### src/rtl/axis_bist_gen.sv
// axis_bist_gen: AXI4-Stream BIST packet generator.
// Emits NUM_PKTS packets of PKT_LEN beats from a deterministic pattern,
// with GAP_CYCLES idle cycles between packets, and reports BUSY/DONE and
// a saturating accepted-beat count.
// Optional macro BIST_LFSR_EN: replaces the incrementing-counter pattern
// with a 16-bit Fibonacci LFSR (x^16+x^14+x^13+x^11+1); requires a 16-bit
// data width.
//
// state | meaning
// ------+---------------------------------------------------------------
// IDLE  | no run in progress, TVALID low, waiting for START
// SEND  | TVALID high, presenting beats of the current packet
// GAP   | TVALID low between packets, gap down-counter running
module axis_bist_gen #(
  parameter int C_M_AXIS_TDATA_WIDTH = 16,
  parameter int PKT_LEN              = 32,
  parameter int NUM_PKTS             = 4,
  parameter int GAP_CYCLES           = 2
) (
  input  logic                            S_AXIS_ACLK,
  input  logic                            S_AXIS_ARESETN,
  input  logic                            START,
  input  logic                            STOP,
  input  logic [C_M_AXIS_TDATA_WIDTH-1:0] SEED,
  input  logic                            M_AXIS_TREADY,
  output logic                            M_AXIS_TVALID,
  output logic [C_M_AXIS_TDATA_WIDTH-1:0] M_AXIS_TDATA,
  output logic                            M_AXIS_TLAST,
  output logic                            BUSY,
  output logic                            DONE,
  output logic [31:0]                     BEAT_COUNT
);

  localparam int DW = C_M_AXIS_TDATA_WIDTH;
  localparam int BW = (PKT_LEN > 1) ? $clog2(PKT_LEN) : 1;
  localparam int PW = (NUM_PKTS > 1) ? $clog2(NUM_PKTS) : 1;
  localparam int GW = (GAP_CYCLES > 1) ? $clog2(GAP_CYCLES) : 1;

  localparam logic [BW-1:0] BEAT_LAST = BW'(PKT_LEN - 1);
  localparam logic [PW-1:0] PKT_FINAL = PW'(NUM_PKTS - 1);
  localparam logic [GW-1:0] GAP_LOAD  = GW'((GAP_CYCLES > 0) ? GAP_CYCLES - 1 : 0);
  localparam logic          LAST_ON_FIRST = (PKT_LEN == 1);

  if (PKT_LEN < 1 || NUM_PKTS < 1) begin : g_param_chk
    $error("axis_bist_gen: PKT_LEN and NUM_PKTS must both be >= 1");
  end

`ifdef BIST_LFSR_EN
  if (DW != 16) begin : g_lfsr_width_chk
    $error("axis_bist_gen: BIST_LFSR_EN requires C_M_AXIS_TDATA_WIDTH == 16");
  end

  // Fibonacci LFSR, shift left, taps 16/14/13/11 fed back into bit 0.
  function automatic logic [DW-1:0] pat_next(input logic [DW-1:0] cur);
    return {cur[DW-2:0], cur[15] ^ cur[13] ^ cur[12] ^ cur[10]};
  endfunction

  // The all-zero state would lock the LFSR, so substitute 1.
  function automatic logic [DW-1:0] pat_seed(input logic [DW-1:0] s);
    return (s == '0) ? DW'(1) : s;
  endfunction
`else
  function automatic logic [DW-1:0] pat_next(input logic [DW-1:0] cur);
    return cur + DW'(1);
  endfunction

  function automatic logic [DW-1:0] pat_seed(input logic [DW-1:0] s);
    return s;
  endfunction
`endif

  typedef enum logic [1:0] {S_IDLE, S_SEND, S_GAP} state_t;

  state_t          state_q,  state_d;
  logic            tvalid_q, tvalid_d;
  logic            tlast_q,  tlast_d;
  logic [DW-1:0]   tdata_q,  tdata_d;
  logic            busy_q,   busy_d;
  logic            done_q,   done_d;
  logic [31:0]     bc_q,     bc_d;
  logic [BW-1:0]   beat_q,   beat_d;
  logic [PW-1:0]   pkt_q,    pkt_d;
  logic [GW-1:0]   gap_q,    gap_d;
  logic            stop_q,   stop_d;

  logic hs;
  logic stop_eff;

  assign hs       = tvalid_q & M_AXIS_TREADY;
  // A STOP seen in the same cycle as the deciding edge counts immediately.
  assign stop_eff = stop_q | STOP;

  // Next-state and next-output computation for the whole controller.
  always_comb begin
    state_d  = state_q;
    tvalid_d = tvalid_q;
    tlast_d  = tlast_q;
    tdata_d  = tdata_q;
    busy_d   = busy_q;
    done_d   = 1'b0;
    bc_d     = bc_q;
    beat_d   = beat_q;
    pkt_d    = pkt_q;
    gap_d    = gap_q;
    stop_d   = stop_q;

    case (state_q)
      S_IDLE: begin
        if (START) begin
          tdata_d  = pat_seed(SEED);
          beat_d   = '0;
          pkt_d    = '0;
          bc_d     = '0;
          stop_d   = STOP;
          busy_d   = 1'b1;
          tvalid_d = 1'b1;
          tlast_d  = LAST_ON_FIRST;
          state_d  = S_SEND;
        end
      end

      S_SEND: begin
        stop_d = stop_eff;
        if (hs) begin
          // tdata_q doubles as the pattern register, so it holds the next
          // value through a gap and the sequence stays continuous.
          tdata_d = pat_next(tdata_q);
          if (bc_q != '1) begin
            bc_d = bc_q + 32'd1;
          end
          if (tlast_q) begin
            beat_d = '0;
            pkt_d  = pkt_q + PW'(1);
            if (pkt_q == PKT_FINAL || stop_eff) begin
              state_d  = S_IDLE;
              tvalid_d = 1'b0;
              tlast_d  = 1'b0;
              busy_d   = 1'b0;
              done_d   = 1'b1;
            end else if (GAP_CYCLES == 0) begin
              tlast_d = LAST_ON_FIRST;
            end else begin
              state_d  = S_GAP;
              tvalid_d = 1'b0;
              tlast_d  = 1'b0;
              gap_d    = GAP_LOAD;
            end
          end else begin
            beat_d  = beat_q + BW'(1);
            tlast_d = ((beat_q + BW'(1)) == BEAT_LAST);
          end
        end
      end

      S_GAP: begin
        stop_d = stop_eff;
        if (stop_eff) begin
          state_d = S_IDLE;
          busy_d  = 1'b0;
          done_d  = 1'b1;
        end else if (gap_q == '0) begin
          state_d  = S_SEND;
          tvalid_d = 1'b1;
          tlast_d  = LAST_ON_FIRST;
        end else begin
          gap_d = gap_q - GW'(1);
        end
      end

      default: begin
        state_d  = S_IDLE;
        tvalid_d = 1'b0;
        tlast_d  = 1'b0;
        busy_d   = 1'b0;
      end
    endcase
  end

  // State and registered outputs; reset clears everything immediately.
  always_ff @(posedge S_AXIS_ACLK or negedge S_AXIS_ARESETN) begin
    if (!S_AXIS_ARESETN) begin
      state_q  <= S_IDLE;
      tvalid_q <= 1'b0;
      tlast_q  <= 1'b0;
      tdata_q  <= '0;
      busy_q   <= 1'b0;
      done_q   <= 1'b0;
      bc_q     <= '0;
      beat_q   <= '0;
      pkt_q    <= '0;
      gap_q    <= '0;
      stop_q   <= 1'b0;
    end else begin
      state_q  <= state_d;
      tvalid_q <= tvalid_d;
      tlast_q  <= tlast_d;
      tdata_q  <= tdata_d;
      busy_q   <= busy_d;
      done_q   <= done_d;
      bc_q     <= bc_d;
      beat_q   <= beat_d;
      pkt_q    <= pkt_d;
      gap_q    <= gap_d;
      stop_q   <= stop_d;
    end
  end

  assign M_AXIS_TVALID = tvalid_q;
  assign M_AXIS_TDATA  = tdata_q;
  assign M_AXIS_TLAST  = tlast_q;
  assign BUSY          = busy_q;
  assign DONE          = done_q;
  assign BEAT_COUNT    = bc_q;

endmodule

### config.mk
export PLATFORM = ihp-sg13g2
export DESIGN_NAME = axis_bist_gen
export DESIGN_NICKNAME = d
export VERILOG_FILES = /design/src/rtl/axis_bist_gen.sv
export SDC_FILE = /design/constraint.sdc
export NUM_CORES = 1
export LEC_CHECK = 0
export BUFFER_PORTS_ARGS = -buffer_cell sg13g2_buf_4
export CORE_ASPECT_RATIO = 1.4
export CORE_MARGIN = 24
export CORE_UTILIZATION = 55
export DETAILED_ROUTE_END_ITERATION = 10
export MAX_ROUTING_LAYER = Metal4
export PLACE_DENSITY = 0.79
export SKIP_LAST_GASP = 1
export SYNTH_ARGS = -nofsm -noshare
export SYNTH_HDL_FRONTEND = slang
export SYNTH_SLANG_ARGS = --single-unit
export TNS_END_PERCENT = 10
### constraint.sdc
create_clock -name S_AXIS_ACLK -period 3.5 [get_ports S_AXIS_ACLK]
set_input_delay 0.35 -clock S_AXIS_ACLK [delete_from_list [all_inputs] [get_ports S_AXIS_ACLK]]
set_output_delay 0.35 -clock S_AXIS_ACLK [all_outputs]
set_load 0.1 [all_outputs]
* Word level (Yosys, flattened, before mapping) *
Cells that the tools add are included.

cells by class
  equality and inequality tests = 15
  $add $sub $neg = 5
  reduce and logical (&&, ||, !) cells = 15
  multiplexer cells = 52
  bitwise gates (word level) = 2

operator list
  kind                   count
  $mux 32                3
  $pmux 32 s2            1
  $add 32x1->32 const B  1
  $mux 16                2
  $ne 32x32->1 const B   1
  $pmux 16 s2            1
  $mux 1                 24
  $mux 2                 9
  $ne 2x2->1 const B     9
  $add 16x1->16 const B  1
  $reduce_and 4->1       4
  $mux 5                 3
  $reduce_and 5->1       3
  $pmux 5 s2             1
  $pmux 1 s3             3
  $pmux 1 s2             3
  $pmux 2 s3             1
  $reduce_bool 2->1      3
  $add 5x1->5 const B    1
  $eq 5x5->1 const B     1
  $eq 2x2->1 const B     2
  $pmux 2 s2             1
  $ne 3x3->1 const B     1
  $reduce_and 3->1       1
  other kinds (9)        9

word-level totals
  register bits = 63
  logic and storage cells = 100
  bits of input ports = 21
  output and inout port bits = 52

* Logic depth before layout (Yosys ltp) *
Gate-level depths: netlist of the first run.

  depth in word-level cells = 6
  gate-level depth with buffers = 9

* Worst setup path after synthesis of the first run *
OpenSTA, ideal clock, no wires.

  kind = flip-flop to flip-flop
  from = reg bc_q[0], in the netlist BEAT_COUNT[0]
  to = reg bc_q[14], in the netlist BEAT_COUNT[14]
  setup time = 0.124 ns
  slack = 1.755 ns
  arrival = 1.621 ns
  buffers on the path = 4
  cell stages (with the launch flop) = 10
  clock period less this slack = 1.745 ns
  data required time = 3.376 ns
  cell sequence = dfrbpq_1 -> buf_8 -> nand4_1 -> buf_4 -> nor4_2 -> and3_1 -> buf_8 -> buf_16 -> nor4_2 -> or4_1

between the ends
  cells in the longest elaborated chain, start to end = 4
  elaborated cells between the ends (all ways) = 7

RTL lines
  element                 line  text
  start, declared         80    logic [31:0] bc_q, bc_d;
  start signal, assigned  188   bc_q <= '0;
  start signal, assigned  200   bc_q <= bc_d;
  $add 32x1->32           129   bc_d = bc_q + 32'd1;
  $mux 32                 128   if (bc_q != '1) begin
  $mux 32                 124   if (hs) begin
  $pmux 32 s2             107   case (state_q)

Several ways; a longest one is shown, not always the timed one. The select of a mux whose other input is x is not followed.
A chain may end at the register's enable or synchronous reset.

* Worst setup path in the final report of the first run *
  from = reg bc_q[14], in the netlist BEAT_COUNT[14]
  to = reg bc_q[14], in the netlist BEAT_COUNT[14]

The elaborated chain is that of the path after synthesis.

==> parameters.txt, run 1 <==
Parameter                              Value

Worst setup path
  Crit Path Category    reg -> reg
  Critical-path cell with the highest stage delay    sg13g2_nand4_1
  Critical Path Stages    8
  Register-to-register setup slack    1420 ps
  Most Frequent Cell on Critical Path    sg13g2_buf_1
  R2r startpoint    BEAT_COUNT[14]
  Critical Path Max Stage Delay    460 ps
  Endpoint of the worst-slack reg-to-reg timing path    BEAT_COUNT[14]
  Family with the most delay on the worst path    simple AND/OR/NAND/NOR gates
  Number of buffer and inverter stages on the critical path    3
  Critical path launch point type    flop
  Data required time at the worst endpoint    3710 ps
  Largest fanout of any net on the critical path    8
  List of cells traversed by the critical path    nand4_1 -> nor4_2 -> and3_1 -> buf_1 -> buf_1 -> buf_1 -> nor4_2 -> or4_1
  Capturing instance or port of the critical path    BEAT_COUNT[14]
  Capturing element type of the critical path    flop
  Worst path arrival time    2290 ps
  Worst R2R Path Depth    8
  Critical Path Start    BEAT_COUNT[14]

Timing
  Total negative slack    0 ps
  Max-fanout violation count    1
  Max Clock Skew    6.05 ps
  Clock period minus worst slack    2080 ps
  Worst slack on hold paths    188 ps
  Slew at the pin closest to its max-slew limit    494 ps
  Post-route clock period utilization    0.594
  Hold Vio Cnt, Final    0
  Setup-violating endpoint count in the final report    0
  Setup repair after global routing missed its margin    false
  Setup slack after layout    1420 ps
  Rel. slew slack    0.803
  Pins Over Slew Limit    0
  Maximum clock frequency    481 MHz

Finish
  Sequential cell area    0.00309 mm^2
  Most common cell after layout, fill and taps aside    sg13g2_o21ai_1
  Share of cells above drive strength 1    0.175
  Antenna diode count    0
  Most frequent cells in the layout    sg13g2_o21ai_1 (76), sg13g2_buf_4 (73), sg13g2_dfrbpq_1 (63)
  Multi-input gate area in the final layout    0.00331 mm^2
  Syn-to-layout area delta    17.8%
  Final net count    582
  Post-route cell area    0.00830 mm^2
  Filler instances    607

GRT
  Metal4 capacity usage during global routing    0.00155
  Via count of the first global-routing pass    3637
  Overall Global Routing Usage    0.118
  Global routing's busiest layer    Metal2
  Initial antenna violation count    0
  Global routing usage on Metal3    0.112
  Global-route Metal2 utilization    0.241
  Global-route wire length before repair    25100 um
  Global route overflow    0
  Maximum number of pins on one net before global-route repair    17

Yosys
  Sequential element share of the synthesized area    0.438
  Post-synthesis instance area    0.00705 mm^2
  Predominant post-synthesis flop cell    sg13g2_dfrbpq_1
  Synthesized-area fraction occupied by and/or/nand/nor cells    0.269
  Syn avg cell area    14.9 um^2
  Yosys warnings    1
  Post-synthesis cell type count    33
  Synthesized-area fraction occupied by ao, oa, aoi and oai cells    0.190
  Gate Count Post-Synth    473
  Dominant combinational cell family by area after synthesis    simple AND/OR/NAND/NOR gates
  Register bit total from synthesis    63
  Multiplexer share of the synthesized area    0.0103
  Parity-gate share of the synthesized area counting xor and xnor cells    0
  Number of nets produced by synthesis    494

Clock network
  Clock edge transition at the registers on the reported setup and hold paths    30 ps
  Number of cells upsized or downsized after cts    0
  CTS tree    done
  Clock insertion delay at the later pin of the skew report    330 ps
  Cell at the root of the clock tree    sg13g2_buf_4
  Post-cts hold buffer count    0
  Post-CTS setup buffers    0
  H-Tree Level Count    4
  Maximum buffer depth of the clock tree    2
  Clock sink total    63
  Number of clock buffers inserted by TritonCTS    17

Floorplanning
  Number of placed I/O pins    73
  Die boundary height    182 um
  Initial core utilization    0.574
  Width of the die    144 um
  N_taps    0
  Full die area    0.0261 mm^2
  Cell row count    34
  Core ar.    0.0123 mm^2

Routing
  Remaining antenna violation count after routing    0
  Via count    3908
  Count of TritonRoute iterations in the first routing pass    5
  Via density    6.98
  Detail-routed net length per standard cell    28.2 um
  1st-iter DRT viols    328
  Number of DRC violations after detailed routing    0
  Routed Wire Length    15800 um

Place
  Half-perimeter wire length after detailed placement    12400 um
  Post-placement setup slack    1490 ps
  Instance area after placement    0.00791 mm^2
  Number of port buffers    72
  Gpl congestion    0.612

Min path
  Hold WC Path Type    in -> async

Pwr
  Ratio of total power to cell area    372 mW/mm^2
  Total power of the final layout    3.09 mW
  Worst ir drop on vdd    5.55 mV
  Leakage power    301 nW

Status
  Violated checks    max-fanout violations
  Outcome    finished, violations left

Job
  Max cap viols    0
[through the flow]
stage | std cells | util
3_3_place_gp | 542 | 0.644
3_5_place_dp | 542 | 0.644
6_report | 560 | 0.676
2_1_floorplan | 473 | -
5_1_grt | 560 | 0.676
4_1_cts | 560 | 0.676
[state kept, by name (all words and copies together) (netlist names)]
register and cells:
M_AXIS_TDATA 16, pkt_q 2, gap_q 1, BEAT_COUNT 32
stop_q 1, M_AXIS_TLAST 1, state_q 2, DONE 1
BUSY 1, M_AXIS_TVALID 1, beat_q 5
[cell families (layout without fill, tap and decap cells)]
| group | Yosys count | in the layout |
|---|---|---|
| buffers and inverters | 75 | 162 |
| flip-flops | 63 | 63 |
| AO/OA/AOI/OAI | 139 | 139 |
| AND/OR/NAND/NOR | 192 | 192 |
| multiplexers | 4 | 4 |
[Yosys cell counts (6+ instances only)]
cell type,count,share of area
sg13g2_a21o_1,9,0.016
sg13g2_a21oi_1,36,0.046
sg13g2_a22oi_1,15,0.023
sg13g2_and2_1,14,0.018
sg13g2_and3_1,10,0.018
sg13g2_and4_1,8,0.016
sg13g2_buf_1,28,0.029
sg13g2_buf_2,6,0.0077
sg13g2_dfrbpq_1,63,0.44
sg13g2_inv_1,30,0.023
sg13g2_nand2_1,33,0.034
sg13g2_nand2b_1,8,0.010
sg13g2_nand3_1,41,0.053
sg13g2_nand4_1,20,0.031
sg13g2_nor2_1,17,0.018
sg13g2_nor3_1,9,0.012
sg13g2_o21ai_1,76,0.098
sg13g2_or4_1,6,0.012
[layout make-up]
cell class                      count  share of cell area
Inverter                           30              0.0197
Multi-Input combinational cell    335               0.398
Clock inverter                      1            0.000656
Sequential cell                    63               0.372
Timing Repair Buffer              114               0.163
Clock buffer                       17              0.0472
[worst register-to-register path, stage delays in order, from the launching register on]
cell	delay, ps
sg13g2_dfrbpq_1	240
sg13g2_nand4_1	460
sg13g2_nor4_2	240
sg13g2_and3_1	180
sg13g2_buf_1	170
sg13g2_buf_1	220
sg13g2_buf_1	230
sg13g2_nor4_2	80
sg13g2_or4_1	160
[per-layer routing]
metal   vias up  share of wire  routed length, um
Metal5        -              0                  0
Metal4        0          0.065               1030
Metal3      193           0.39               6100
Metal2     1795           0.55               8640
Metal1     1920              -                  -
[how the worst min path moves through the flow]
stage	endpoint	from	cells after the start	slack [ps]
after global routing	BUSY	S_AXIS_ARESETN	1	150
after CTS	BUSY	S_AXIS_ARESETN	1	180
final	BUSY	S_AXIS_ARESETN	1	190
after floorplan	beat_q[4]	beat_q[4]	1	270
after detailed placement	beat_q[4]	beat_q[4]	1	300
after global placement	M_AXIS_TDATA[3]	M_AXIS_TDATA[3]	2	290
[where the power goes]
group | switching, mW | internal [mW]
Sequential | 0.147 | 1.20
Combinational | 0.870 | 0.320
Clock | 0.203 | 0.345
Note: power is estimated with default switching activity, not from simulation.
==> run 2, diff against run 1 <==
Settings changed: CORE_UTILIZATION 55 to 52.
Clock period 3.5 ns to 1.7 ns, I/O delays scaled along.
==> parameters.txt, run 2 (synthesized netlist as in run 1, its figures left out) <==
Parameter                              Value

Status
  Outcome    finished, violations left
  Violated checks    max-fanout violations

Finish
  Max reg flops    32
  Antenna diode count    0
  Most frequent cells in the layout    sg13g2_o21ai_1 (76), sg13g2_buf_4 (73), sg13g2_buf_1 (68)
  Syn-to-layout area delta    21.4%
  Post-route cell area    0.00856 mm^2
  Most common cell after layout, fill and taps aside    sg13g2_o21ai_1
  Share of cells above drive strength 1    0.185
  Filler instances    671
  Final net count    597

Routing
  Via count    4004
  Detail-routed net length per standard cell    27.5 um
  Number of DRC violations after detailed routing    0
  Routed length on Metal4    845 um
  Via density    6.80
  Routed Wire Length    16200 um
  Remaining antenna violation count after routing    0
  Count of TritonRoute iterations in the first routing pass    4
  Metal3 routed wirelength    6270 um
  Wire length the detailed router placed on Metal2    9100 um
  1st-iter DRT viols    401

Worst setup path
  Worst R2R Path Depth    7
  Capturing element type of the critical path    flop
  Largest fanout of any net on the critical path    8
  Endpoint of the worst-slack reg-to-reg timing path    BEAT_COUNT[6]
  Register-to-register setup slack    190 ps
  Critical path launch point type    flop
  Crit Path Category    reg -> reg
  Worst path arrival time    1700 ps
  R2r startpoint    BEAT_COUNT[19]
  Data required time at the worst endpoint    1890 ps

GRT
  Global-route wire length before repair    25700 um
  Global route overflow    0
  Initial antenna violation count    0
  Via count of the first global-routing pass    3896
  Maximum number of pins on one net before global-route repair    17
  Overall Global Routing Usage    0.116

Timing
  Setup repair after global routing missed its margin    false
  Total negative slack    0 ps
  Rel. slew slack    0.841
  Max-fanout violation count    1
  Post-route clock period utilization    0.887
  Slew at the pin closest to its max-slew limit    399 ps
  Maximum clock frequency    663 MHz
  Max Clock Skew    7.33 ps
  Clock period minus worst slack    1510 ps
  Pins Over Slew Limit    0
  Setup-violating endpoint count in the final report    0
  Hold Vio Cnt, Final    0
  Setup slack after layout    192 ps

Place
  Instance area after placement    0.00804 mm^2
  Post-placement setup slack    228 ps
  Half-perimeter wire length after detailed placement    12600 um
  Number of port buffers    72
  Gpl congestion    0.618

Floorplanning
  Width of the die    146 um
  Cell row count    35
  N_taps    0
  Number of placed I/O pins    73
  Core ar.    0.0130 mm^2
  Initial core utilization    0.541
  Die boundary height    186 um
  Full die area    0.0272 mm^2

Clock network
  Clock edge transition at the registers on the reported setup and hold paths    30 ps
  Number of cells upsized or downsized after cts    0
  Clock insertion delay at the later pin of the skew report    330 ps
  Post-CTS setup buffers    0
  CTS tree    done
  Maximum buffer depth of the clock tree    2
  Clock sink total    63
  Cell at the root of the clock tree    sg13g2_buf_4
  Post-cts hold buffer count    1
  H-Tree Level Count    4
  Number of clock buffers inserted by TritonCTS    17

Pwr
  Leakage power    334 nW
  Total power of the final layout    6.53 mW
  Cell-internal power    3.97 mW
  Proportion of power drawn by flip-flops and latches    0.425
  Fraction of power spent switching nets    0.392
  Clk pwr share    0.190
  Net switching power    2.56 mW
  Combinational Power Share    0.384
  Ratio of total power to cell area    763 mW/mm^2
  Worst ir drop on vdd    8.31 mV

Job
  Max cap viols    0

Min path
  Hold WC Path Type    in -> async
-- run 2: worst max path at each step --
| stage | cells past startpoint | end | from | slack (ps) |
|---|---|---|---|---|
| 2_1_floorplan | 8 | BEAT_COUNT[14] | BEAT_COUNT[2] | 0.2 |
| 3_3_place_gp | 7 | BEAT_COUNT[3] | BEAT_COUNT[2] | 250 |
| 3_5_place_dp | 7 | BEAT_COUNT[6] | BEAT_COUNT[19] | 230 |
| 4_1_cts | 7 | BEAT_COUNT[6] | BEAT_COUNT[19] | 190 |
| 5_1_grt | 7 | BEAT_COUNT[6] | BEAT_COUNT[2] | 30 |
| 6_report | 7 | BEAT_COUNT[6] | BEAT_COUNT[19] | 190 |
-- run 2: metal layers --
metal,track usage,up-vias,share of wire
Metal2,0.243,1878,0.56
Metal1,-,1965,-
Metal3,0.107,161,0.39
Metal4,0.000684,0,0.052
Metal5,-,-,0
-- run 2: per-stage QoR --
step	util	instances	hold WS (ps)
final	0.657	589	52.4
after global routing	0.657	589	35.6
after CTS	0.657	589	35.5
after detailed placement	0.618	556	290
after global placement	0.618	556	286
after floorplan	-	473	242
-- run 2: layout make-up --
class,count,area (um^2),area share
timing repair buffer,129,1490,0.174
inverter,30,163,0.0191
sequential,63,3100,0.363
clock buffer,31,494,0.0577
clock inverter,1,5.44,0.000636
multi-input combinational,335,3310,0.386
-- run 2: worst max-delay path, stage by stage, from the launching register on --
cell	delay [ps]
sg13g2_dfrbpq_1	240
sg13g2_and4_1	230
sg13g2_and3_1	190
sg13g2_and3_1	190
sg13g2_buf_1	190
sg13g2_buf_1	190
sg13g2_o21ai_1	90
sg13g2_o21ai_1	50
-- run 2: power groups by stage --
| stage | sequential (mW) | combinational, mW | clock, mW |
|---|---|---|---|
| 5_1_grt | 2.82 | 2.66 | 1.34 |
| 3_3_place_gp | 2.77 | 2.46 | 0 |
| 3_5_place_dp | 2.79 | 2.50 | 0 |
| 2_1_floorplan | 3.75 | 0.815 | 0 |
| 6_report | 2.78 | 2.51 | 1.24 |
| 4_1_cts | 2.78 | 2.52 | 1.26 |
==> run 3, diff against run 2 <==
Settings changed: PLACE_DENSITY 0.79 to 0.88.
==> parameters.txt, run 3 (synthesized netlist as in run 1, its figures left out) <==
Parameter                              Value

Worst setup path
  Critical Path Max Stage Delay    250 ps
  Crit Path Category    reg -> reg
  Family with the most delay on the worst path    simple AND/OR/NAND/NOR gates
  Data required time at the worst endpoint    1910 ps
  Worst path arrival time    1730 ps
  Number of buffer and inverter stages on the critical path    3
  Worst R2R Path Depth    8
  R2r startpoint    BEAT_COUNT[2]
  Endpoint of the worst-slack reg-to-reg timing path    BEAT_COUNT[4]
  Largest fanout of any net on the critical path    8
  Critical path launch point type    flop
  List of cells traversed by the critical path    nand4_1 -> nor4_2 -> buf_1 -> nand3_1 -> buf_1 -> buf_1 -> nand3_1 -> o21ai_1
  Critical-path cell with the highest stage delay    sg13g2_dfrbpq_1
  Capturing instance or port of the critical path    BEAT_COUNT[4]
  Critical Path Start    BEAT_COUNT[2]
  Register-to-register setup slack    180 ps
  Most Frequent Cell on Critical Path    sg13g2_buf_1
  Capturing element type of the critical path    flop
  Critical Path Stages    8

Timing
  Clock period minus worst slack    1520 ps
  Setup slack after layout    179 ps
  Slew at the pin closest to its max-slew limit    246 ps
  Setup repair after global routing missed its margin    false
  Post-route clock period utilization    0.895
  Total negative slack    0 ps
  Max Clock Skew    4.04 ps
  Max-fanout violation count    1
  Maximum clock frequency    658 MHz
  Setup-violating endpoint count in the final report    0
  Rel. slew slack    0.902
  Pins Over Slew Limit    0
  Hold Vio Cnt, Final    0

Finish
  Max reg flops    32
  Share of cells above drive strength 1    0.188
  Most frequent cells in the layout    sg13g2_o21ai_1 (76), sg13g2_buf_4 (73), sg13g2_buf_1 (73)
  Final net count    605
  Antenna diode count    0
  Syn-to-layout area delta    22.4%
  Post-route cell area    0.00863 mm^2
  Post-route core utilization    0.663
  Most common cell after layout, fill and taps aside    sg13g2_o21ai_1

Clock network
  H-Tree Level Count    4
  Clock edge transition at the registers on the reported setup and hold paths    30 ps
  Post-CTS setup buffers    0
  Maximum buffer depth of the clock tree    2
  Cell at the root of the clock tree    sg13g2_buf_4
  Clock insertion delay at the later pin of the skew report    330 ps
  Clock sink total    63
  Number of clock buffers inserted by TritonCTS    17
  CTS tree    done

Routing
  Detail-routed net length per standard cell    27.0 um
  Count of TritonRoute iterations in the first routing pass    4
  Routed Wire Length    16100 um
  Via count    4033
  Metal3 routed wirelength    6450 um
  Remaining antenna violation count after routing    0
  Wire length the detailed router placed on Metal2    8690 um
  Routed length on Metal4    927 um
  Via density    6.77
  Number of DRC violations after detailed routing    0
  1st-iter DRT viols    395

GRT
  Initial antenna violation count    0
  Maximum number of pins on one net before global-route repair    17
  Overall Global Routing Usage    0.115
  Via count of the first global-routing pass    3837
  Global-route wire length before repair    25500 um
  Global route overflow    0

Floorplanning
  N_taps    0
  Core ar.    0.0130 mm^2
  Full die area    0.0272 mm^2
  Number of placed I/O pins    73
  Width of the die    146 um
  Initial core utilization    0.541
  Cell row count    35
  Die boundary height    186 um

Pwr
  Fraction of power spent switching nets    0.390
  Clk pwr share    0.189
  Total power of the final layout    6.54 mW
  Proportion of power drawn by flip-flops and latches    0.424
  Cell-internal power    3.99 mW
  Combinational Power Share    0.386
  Net switching power    2.55 mW
  Ratio of total power to cell area    758 mW/mm^2
  Leakage power    331 nW
  Worst ir drop on vdd    9.53 mV

Place
  Number of port buffers    72
  Gpl congestion    0.628
  Instance area after placement    0.00812 mm^2
  Post-placement setup slack    168 ps
  Half-perimeter wire length after detailed placement    12600 um

Status
  Outcome    finished, violations left
  Violated checks    max-fanout violations

Min path
  Hold WC Path Type    in -> async

Job
  Max cap viols    0
[run 3: changes by cell type in the layout (fill, tap and decap cells not counted), sizes merged]
cell	before	now
buf	159	166
[run 3: how the worst min path moves through the flow]
stage,from,to,cells after the start
floorplan,START,BEAT_COUNT[31],1
global placement,beat_q[4],beat_q[4],1
detailed placement,BUSY,BUSY,2
CTS,S_AXIS_ARESETN,M_AXIS_TDATA[13],1
global route,S_AXIS_ARESETN,M_AXIS_TDATA[13],1
finish,S_AXIS_ARESETN,M_AXIS_TDATA[13],1
[run 3: final cells by class]
type	count	area, um^2
Clock buffer	30	486
Clock inverter	1	5.44
Fill cell	665	4390
Inverter	30	163
Multi-Input combinational cell	335	3310
Sequential cell	63	3100
Timing Repair Buffer	137	1560
[run 3: power groups by stage]
| stage | Combinational, mW | Sequential (mW) | Clock (mW) |
|---|---|---|---|
| 6_report | 2.53 | 2.78 | 1.24 |
| 5_1_grt | 2.68 | 2.82 | 1.32 |
| 4_1_cts | 2.54 | 2.77 | 1.25 |
| 3_5_place_dp | 2.53 | 2.79 | 0 |
| 3_3_place_gp | 2.48 | 2.77 | 0 |
| 2_1_floorplan | 0.815 | 3.75 | 0 |
[run 3: stage by stage]
step                      cells  hold WS, ps
after floorplan             473          242
after global placement      563          288
after detailed placement    564          294
after CTS                   596         18.8
after global routing        596         10.5
final                       596         31.3
[run 3: timing repair]
item | in CTS | in global routing
hold buffers | 1 | 0
endpoints found under the hold margin | 1 | 0
gates resized for setup | 0 | 1
endpoints found under the setup margin | 0 | 5
[run 3: worst reg2reg max path: stages, from the launching register on]
cell and delay [ps]:
sg13g2_dfrbpq_1 250, sg13g2_nand4_1 190, sg13g2_nor4_2 190, sg13g2_buf_1 200, sg13g2_nand3_1 130, sg13g2_buf_1 150, sg13g2_buf_1 150, sg13g2_nand3_1 80
sg13g2_o21ai_1 60
[run 3: per-layer routing]
metal,track usage,part of all wire,up-vias
Metal1,-,-,1982
Metal5,-,0,-
Metal3,0.114,0.40,182
Metal2,0.230,0.54,1869
Metal4,0.00137,0.058,0
